[src/rtl/conv_pkg.sv]
// Shared constants and state type for the convolution-engine feeder.
// Latency: n/a (package only).
// Backpressure: n/a (package only).
package conv_pkg;

    localparam int DATA_W      = 16;
    localparam int KERN_N      = 9;
    localparam int PIX_N       = 49;
    localparam int RES_N       = 25;
    localparam int FRAME_N     = KERN_N + PIX_N;
    localparam int TIMEOUT_DEF = 255;

    // Index width covers 0..FRAME_N, count width covers 0..RES_N.
    localparam int IDX_W = 6;
    localparam int CNT_W = 5;

    typedef enum logic [1:0] {
        IDLE = 2'd0,
        SEND = 2'd1,
        WAIT = 2'd2,
        DONE = 2'd3
    } feed_state_t;

endpackage

[src/rtl/conv_word_buf.sv]
// Depth x width register file: one synchronous write port, one combinational read port.
// Latency: write visible on the read port the cycle after the write edge; read is combinational.
// Backpressure: none; out-of-range writes are dropped and out-of-range reads return zero.
module conv_word_buf #(
    parameter int DEPTH = 58,
    parameter int WIDTH = 16,
    parameter int AW    = 6
) (
    input  logic             clk,
    input  logic             we,
    input  logic [AW-1:0]    waddr,
    input  logic [WIDTH-1:0] wdata,
    input  logic [AW-1:0]    raddr,
    output logic [WIDTH-1:0] rdata
);

    localparam logic [AW:0] LIMIT = (AW + 1)'(DEPTH);

    logic [WIDTH-1:0] mem [DEPTH];

    // Storage is deliberately not reset; contents survive a reset pulse.
    always_ff @(posedge clk) begin
        if (we && ({1'b0, waddr} < LIMIT)) begin
            mem[waddr] <= wdata;
        end
    end

    assign rdata = ({1'b0, raddr} < LIMIT) ? mem[raddr] : '0;

endmodule

[src/rtl/conv_stream_feeder.sv]
// Buffers a kernel+picture frame, streams it to the conv engine as one 58-cycle burst, collects results.
// Latency: first word on con_data the cycle after start; done at least 60 cycles after start.
// Backpressure: none; burst is never stalled, results beyond RES_N and host inputs while busy are dropped.
module conv_stream_feeder
    import conv_pkg::*;
#(
    parameter int TIMEOUT = TIMEOUT_DEF
) (
    input  logic              clk,
    input  logic              rst_n,
    input  logic              wr_en,
    input  logic [IDX_W-1:0]  wr_addr,
    input  logic [DATA_W-1:0] wr_data,
    input  logic              start,
    output logic              busy,
    output logic              done,
    output logic              err,
    output logic [CNT_W-1:0]  res_cnt,
    output logic              con_ena,
    output logic [DATA_W-1:0] con_data,
    input  logic              res_valid,
    input  logic              res_finish,
    input  logic [DATA_W-1:0] res_data,
    input  logic [CNT_W-1:0]  rd_addr,
    output logic [DATA_W-1:0] rd_data
);

    localparam int               TMO_W    = $clog2(TIMEOUT + 1);
    localparam logic [TMO_W-1:0] TMO_MAX  = TMO_W'(TIMEOUT);
    localparam logic [IDX_W-1:0] IDX_END  = IDX_W'(FRAME_N);
    localparam logic [CNT_W-1:0] CNT_FULL = CNT_W'(RES_N);

    feed_state_t       state;
    feed_state_t       state_nxt;
    logic [IDX_W-1:0]  idx;       // next word to present during SEND
    logic [TMO_W-1:0]  tmo;
    logic [IDX_W-1:0]  in_raddr;
    logic [DATA_W-1:0] in_rdata;
    logic              launch;
    logic              in_we;
    logic              capture;

    assign launch  = (state == IDLE) && start;
    assign in_we   = (state == IDLE) && wr_en && (wr_addr < IDX_END);
    assign capture = ((state == SEND) || (state == WAIT)) && res_valid && (res_cnt < CNT_FULL);

    // In IDLE the read port sits on word 0 so the launch edge can register it directly.
    assign in_raddr = (state == SEND) ? idx : '0;

    conv_word_buf #(
        .DEPTH (FRAME_N),
        .WIDTH (DATA_W),
        .AW    (IDX_W)
    ) in_buf (
        .clk   (clk),
        .we    (in_we),
        .waddr (wr_addr),
        .wdata (wr_data),
        .raddr (in_raddr),
        .rdata (in_rdata)
    );

    conv_word_buf #(
        .DEPTH (RES_N),
        .WIDTH (DATA_W),
        .AW    (CNT_W)
    ) res_buf (
        .clk   (clk),
        .we    (capture),
        .waddr (res_cnt),
        .wdata (res_data),
        .raddr (rd_addr),
        .rdata (rd_data)
    );

    // State register.
    always_ff @(posedge clk or negedge rst_n) begin
        if (!rst_n) begin
            state <= IDLE;
        end else begin
            state <= state_nxt;
        end
    end

    // Next-state: SEND runs to the last word unconditionally, WAIT leaves on the first exit cause.
    always_comb begin
        state_nxt = state;
        case (state)
            IDLE: if (launch) state_nxt = SEND;
            SEND: if (idx == IDX_END) state_nxt = WAIT;
            WAIT: if (res_finish || (res_cnt == CNT_FULL) || (tmo == TMO_MAX)) state_nxt = DONE;
            DONE: state_nxt = IDLE;
            default: state_nxt = IDLE;
        endcase
    end

    // Frame counters, result count and sticky timeout flag; all restart on an accepted start.
    always_ff @(posedge clk or negedge rst_n) begin
        if (!rst_n) begin
            idx     <= '0;
            tmo     <= '0;
            res_cnt <= '0;
            err     <= 1'b0;
        end else if (launch) begin
            idx     <= IDX_W'(1);
            tmo     <= '0;
            res_cnt <= '0;
            err     <= 1'b0;
        end else begin
            if (state == SEND) begin
                idx <= idx + 1'b1;
            end
            if (state == WAIT) begin
                tmo <= res_valid ? '0 : tmo + 1'b1;
            end
            if (capture) begin
                res_cnt <= res_cnt + 1'b1;
            end
            if ((state == WAIT) && (tmo == TMO_MAX)) begin
                err <= 1'b1;
            end
        end
    end

    // Registered outputs derived from the state being entered, so they align with the new state.
    always_ff @(posedge clk or negedge rst_n) begin
        if (!rst_n) begin
            busy     <= 1'b0;
            done     <= 1'b0;
            con_ena  <= 1'b0;
            con_data <= '0;
        end else begin
            busy     <= (state_nxt != IDLE);
            done     <= (state_nxt == DONE);
            con_ena  <= (state_nxt == SEND);
            con_data <= (state_nxt == SEND) ? in_rdata : '0;
        end
    end

endmodule

[config.mk]
export PLATFORM = asap7
export DESIGN_NAME = conv_stream_feeder
export DESIGN_NICKNAME = d
export VERILOG_FILES = /design/src/rtl/conv_pkg.sv /design/src/rtl/conv_word_buf.sv /design/src/rtl/conv_stream_feeder.sv
export SDC_FILE = /design/constraint.sdc
export NUM_CORES = 2
export LEC_CHECK = 0
export ABC_AREA = 0
export BUFFER_PORTS_ARGS = -buffer_cell BUFx4_ASAP7_75t_R
export CAP_MARGIN = 10
export CORE_ASPECT_RATIO = 0.8
export CORE_MARGIN = 3
export CORE_UTILIZATION = 60
export CORNER = TC
export DETAILED_ROUTE_END_ITERATION = 8
export PLACE_DENSITY_LB_ADDON = 0.2
export SETUP_SLACK_MARGIN = 2.0
export SLEW_MARGIN = 25
export SYNTH_ARGS = -nofsm -noshare
export SYNTH_HDL_FRONTEND = slang
export SYNTH_HIERARCHICAL = 1
export SYNTH_MINIMUM_KEEP_SIZE = 0
export SYNTH_SLANG_ARGS = --single-unit
[constraint.sdc]
# times in ps, capacitances in fF
create_clock -name clk -period 550 [get_ports clk]
set_input_delay 110 -clock clk [delete_from_list [all_inputs] [get_ports clk]]
set_output_delay 110 -clock clk [all_outputs]
set_load 2 [all_outputs]
Yosys cells after proc, flatten, opt, wreduce, memory -nomap -nowiden. Memories as Yosys holds them, arrays and structs flattened. Cells that the tools add are included.

Register bits after elaboration: 41. RAM bits: 1328. Input port bits: 49. Output and inout bits: 41. Logic and storage cells: 66. Memories: 2.

Memories: in_buf.mem (words 58, bits a word 16, rd ports 1, clocked after memory_dff 0, write ports 1, line conv_word_buf.sv:19) `logic [WIDTH-1:0] mem [DEPTH];`; res_buf.mem (words 25, bits a word 16, rd ports 1, clocked after memory_dff 0, write ports 1, line conv_word_buf.sv:19).

Add/subtract/negate cells: 3. $lt $le $gt $ge: 6. Equal/unequal tests: 8. Multiplexer cells: 21. Reduce and logical (&&, ||, !) cells: 17.

Operator list (count): $mux W16 (3); $mux W8 (3); $lt A6 B6 Y1 const B (3); $mux W6 (3); $lt A5 B5 Y1 const B (3); $mux W5 (2); $reduce_bool A2 Y1 (5); $add A8 B1 Y8 const B (1); $eq A8 B8 Y1 const B (1); $logic_and A1 B1 Y1 (8); $pmux W2 S4 (1); $add A6 B1 Y6 const B (1); $eq A2 B2 Y1 const B (3); $eq A6 B6 Y1 const B (1); $mux W1 (6); $mux W2 (3); $add A5 B1 Y5 const B (1); $eq A5 B5 Y1 const B (1); $eq A2 B1 Y1 const B (2); $logic_or A1 B1 Y1 (3); $logic_not A2 Y1 (1).

Longest topological paths before layout.
Word-level depth: 7. Mapped depth: 14.

Cells and area by module. Netlist, hierarchy kept.

By module, submodules not included: conv_word_buf at in_buf (times used 1, cells an instance 4895, area each 620.962 µm², seq. area each 270.605 µm²); conv_word_buf at res_buf (times used 1, cells an instance 2129, area each 273.346 µm², seq. area each 116.640 µm²); conv_stream_feeder (times used 1, cells an instance 193, area each 29.393 µm², seq. area each 15.542 µm²).

Least setup slack after synthesis. OpenSTA, ideal clock, no wires.

Kind: register to register. From: register state[1]. To: register con_data[6]. Library setup time: 7.7 ps. Arrival: 417.2 ps. Required time: 542.3 ps. Setup slack: 125.2 ps. Cell stages (with the launch flop): 13. Clock period less this slack: 424.8 ps. Cell sequence: DFFASRHQNx1 BUFx4f NAND2x2 NOR2x1 BUFx6f BUFx3 BUFx2 OA211x2 OA21x2 OR4x1 AND3x1 OA33x2 AND2x4.

RTL lines: start, declared (line conv_stream_feeder.sv:33) `feed_state_t state;`; start signal, assigned (line conv_stream_feeder.sv:81) `state <= state_nxt;`; $eq A2 B1 Y1 (*) (line conv_stream_feeder.sv:48) `assign in_raddr = (state == SEND) ? idx : '0;`; $mux W6 (*) (line conv_stream_feeder.sv:48); via in_raddr[0] (line conv_stream_feeder.sv:37) `logic [IDX_W-1:0] in_raddr;`; $mem_v2 Z58 W16 or $lt A6 B6 Y1 (tied branches); $mux W16 (*) (line conv_word_buf.sv:28) `assign rdata = ({1'b0, raddr} < LIMIT) ? mem[raddr] : '0;`; via in_rdata[6] (line conv_stream_feeder.sv:38) `logic [DATA_W-1:0] in_rdata;`; $mux W16 (*) (line conv_stream_feeder.sv:136) `con_data <= (state_nxt == SEND) ? in_rdata : '0;`; end signal, assigned (line conv_stream_feeder.sv:136); end, declared (line conv_stream_feeder.sv:20) `output logic [DATA_W-1:0] con_data,`.

Mark *: on every way through the listed nets, which the timed path passes. The rest lies on a longest branch. A chain may end at the register's enable or synchronous reset.

Final worst setup path.
From: input port rd_addr[2]. To: output port rd_data[3].

Longest elaborated chain between the ends: 2.

Ends and longest elaborated chain: start, declared (line conv_stream_feeder.sv:24) `input logic [CNT_W-1:0] rd_addr,`; $mem_v2 Z25 W16 or $lt A5 B5 Y1 (tied branches); $mux W16 (*) (line conv_word_buf.sv:28); end, declared (line conv_stream_feeder.sv:25) `output logic [DATA_W-1:0] rd_data`.

Every way passes the cells marked *; elsewhere a longest branch is shown, timed or not.

==> summary.txt <==
Drt
  – WL per Instance: 2.91 um
  – Antenna Nets Post-Route: 0
  – Total vias in the final route: 62,100
  – DRC: 0
  – WL final: 21,200 um
  – TritonRoute pass-1 iters: 6
  – Vias/cell: 8.52
  – Initial drt markers: 1,897

Run status
  – Status: finished clean

Clock tree
  – Worst-Skew Late Latency: 99 ps
  – Worst-path clk slew: 22 ps
  – Hold-fix buffers, CTS: 0
  – Clk sinks: 1,369
  – Root buf cell: BUFx16f
  – Num CTS Buffers: 69
  – CTS tree: built
  – CTS Buffer Depth: 3
  – Htree depth: 3

Critical path
  – Sequence of cells on the critical path: BUFx4 > INVx1 > BUFx3 > OA211x2 > OA33x2 > AO21x1 > OA211x2 > BUFx4
  – CP Class: in -> out
  – CP Data Required Time: 440 ps
  – FF-to-FF Start: state[0]
  – Crit Path Max Fanout: 18
  – Worst reg2reg endpoint: con_data[7]
  – WP buf/inv: 4
  – Crit-path slowest cell: BUFx3
  – CP max stage delay: 49 ps
  – R2R depth: 11
  – CP Launch Type: input port
  – CP delay by family, top: compound AO/OA/AOI/OAI gates
  – Crit path DAT: 413 ps
  – Critical Path Sink Type: output port
  – Reg2Reg Setup Slack: 30 ps

STA
  – Fin. Hold Viols: 0
  – Slew at the pin closest to its max-slew limit: 235 ps
  – Setup TNS: 0 ps
  – Max Slew Vio Count: 0
  – Final Setup Violations: 0
  – RSZ-0062 raised after global routing: false
  – Final period util: 95.0%
  – Fmax: 1910 MHz
  – Slew headroom: 26.5%
  – Max Clock Skew: 11.5 ps
  – Fin crit period: 523 ps

Synth
  – Synth top area share: 41.9%
  – Syn Inst Count: 7,217
  – Top post-synthesis cells by area: DFFHQNx1 42%, AO21x1 11%, NOR2x1 8.9%
  – Area of the mapped netlist: 924 um^2
  – Yosys warning count: 34
  – Asr flop ratio synth: 2.99%
  – Sequential-to-total area share from yosys stat: 43.6%
  – Post-synth top cells: 1,328 x DFFHQNx1, 1,125 x AO21x1, 940 x NOR2x1, 880 x NAND2x1, 557 x BUFx2
  – Synth Area per Inst: 0.128 um^2
  – Yosys reg bits: 1,369
  – Yosys top cell by area: DFFHQNx1
  – Main synth FF type: DFFHQNx1
  – Cell variety after synth: 47
  – Most common cell in the synthesized netlist: DFFHQNx1

Finish
  – Share of cells above drive strength 1: 24.8%
  – Layout Nets: 6,957
  – Sequential cell area: 403 um^2
  – Ant. Diodes: 0
  – Area grow syn2layout: 2.72%
  – Final instance area: 949 um^2
  – Layout fillers: 7,589
  – Area of the multi-input gates: 445 um^2

Placed design
  – Area after DPL: 910 um^2
  – HPWL reported at the end of detailed placement: 13,400 um
  – Final Wtd Congestion: 0.615
  – PortBufs: 89

GRT
  – GRT overflow: 0
  – First-pass GRT wire length: 31,100 um
  – All-Layer GR Usage: 11.9%
  – Largest net degree at the start of global routing: 103
  – Vias in the first global route: 52,900

Min path
  – Worst min path class: in -> async

Floorplan
  – Die Area: 2050 um^2
  – Initial Utilization: 60.6%
  – I/O pin count: 90
  – Die Width: 49.9 um
  – CORE AREA: 1530 um^2
  – Die height: 41.1 um
  – FP Rows: 129

Power
  – Leakage: 0.959 uW
  – Power Density: 6820 nW/um^2
  – Worst vdd ir: 0.00335 V

Run
  – Max_cap viols: 0
-- logic make-up (layout without fill, tap and decap cells) --
| group | count (synthesis) | count (layout) | share of synthesized area (%) |
|---|---|---|---|
| AO/OA/AOI/OAI | 2326 | 2326 | 25.9 |
| AND/OR/NAND/NOR | 2316 | 2316 | 22.2 |
| flip-flops | 1369 | 1369 | 43.6 |
| buffers and inverters | 1201 | 908 | 8.24 |
| XOR/XNOR | 4 | 4 | 0.0726 |
| other | 1 | 41 | 0.00474 |
-- stage by stage --
step,power (uW),hold slack (ps),std cells,setup WS (ps),utilization [%]
after detailed placement,4040,64.8,7159,35.4,59.7
after floorplan,3940,63.6,7257,125,-
final,6470,24.5,7287,27.4,62.2
after CTS,6470,20.8,7286,37.4,62.2
after global routing,6580,18.5,7287,18.5,62.2
after global placement,4040,64.8,7159,34.5,59.7
-- final cells by class --
| class | count | share of cell area, % |
|---|---|---|
| clock inverter | 19 | 0.244 |
| multi-input combinational | 4646 | 46.9 |
| clock buffer | 108 | 3.80 |
| timing repair buffer | 255 | 2.99 |
| tie | 41 | 0.189 |
| inverter | 526 | 2.44 |
| sequential | 1369 | 42.5 |
| tap | 323 | 0.993 |
-- sequential cells by signal (all words and copies together) (netlist names) --
signal	flops
con_ena	1
in_buf/mem	928
idx	6
err	1
tmo	8
state	2
con_data	16
res_cnt	5
res_buf/mem	400
busy	1
done	1
-- power breakdown --
group,switching [uW],internal (uW)
sequential,105,3180
clock,1050,1470
combinational,325,333
total,1480,4990
-- cells in the final DEF, fill, tap and decap left out, types with 88 or more instances in the layout --
master and count:
DFFHQNx1 1328, AND3x1 89, NAND2x1 880, OA211x2 537
BUFx3 98, INVx1 520, AND2x2 179, AO21x1 1125
BUFx4 88, OA21x2 429, NOR2x1 939
-- how the worst max path moves through the flow --
stage | from | slack, ps | cells past startpoint | to
finish | rd_addr[2] | 27 | 8 | rd_data[3]
global route | state[0] | 18 | 11 | con_data[7]
CTS | rd_addr[2] | 37 | 8 | rd_data[2]
detailed placement | wr_addr[3] | 35 | 9 | in_buf/mem[32][4]
global placement | wr_addr[3] | 34 | 9 | in_buf/mem[23][7]
floorplan | state[1] | 125 | 12 | con_data[6]
-- per-layer routing --
layer / vias up / global-route usage (%) / routed length, um
M5: 8 / 1.65 / 411
M3: 4150 / 20.7 / 8920
M7: - / 0.0376 / 7
M2: 34200 / 31.4 / 8570
M1: 23400 / - / -
M4: 270 / 4.50 / 3280
M6: 2 / 0.0656 / 18
-- what timing repair did --
action	in CTS	in global routing
setup endpoints to repair	0	6
resized for setup	0	0
setup buffers	0	1
No activity file was read; power rests on OpenSTA's default activity.
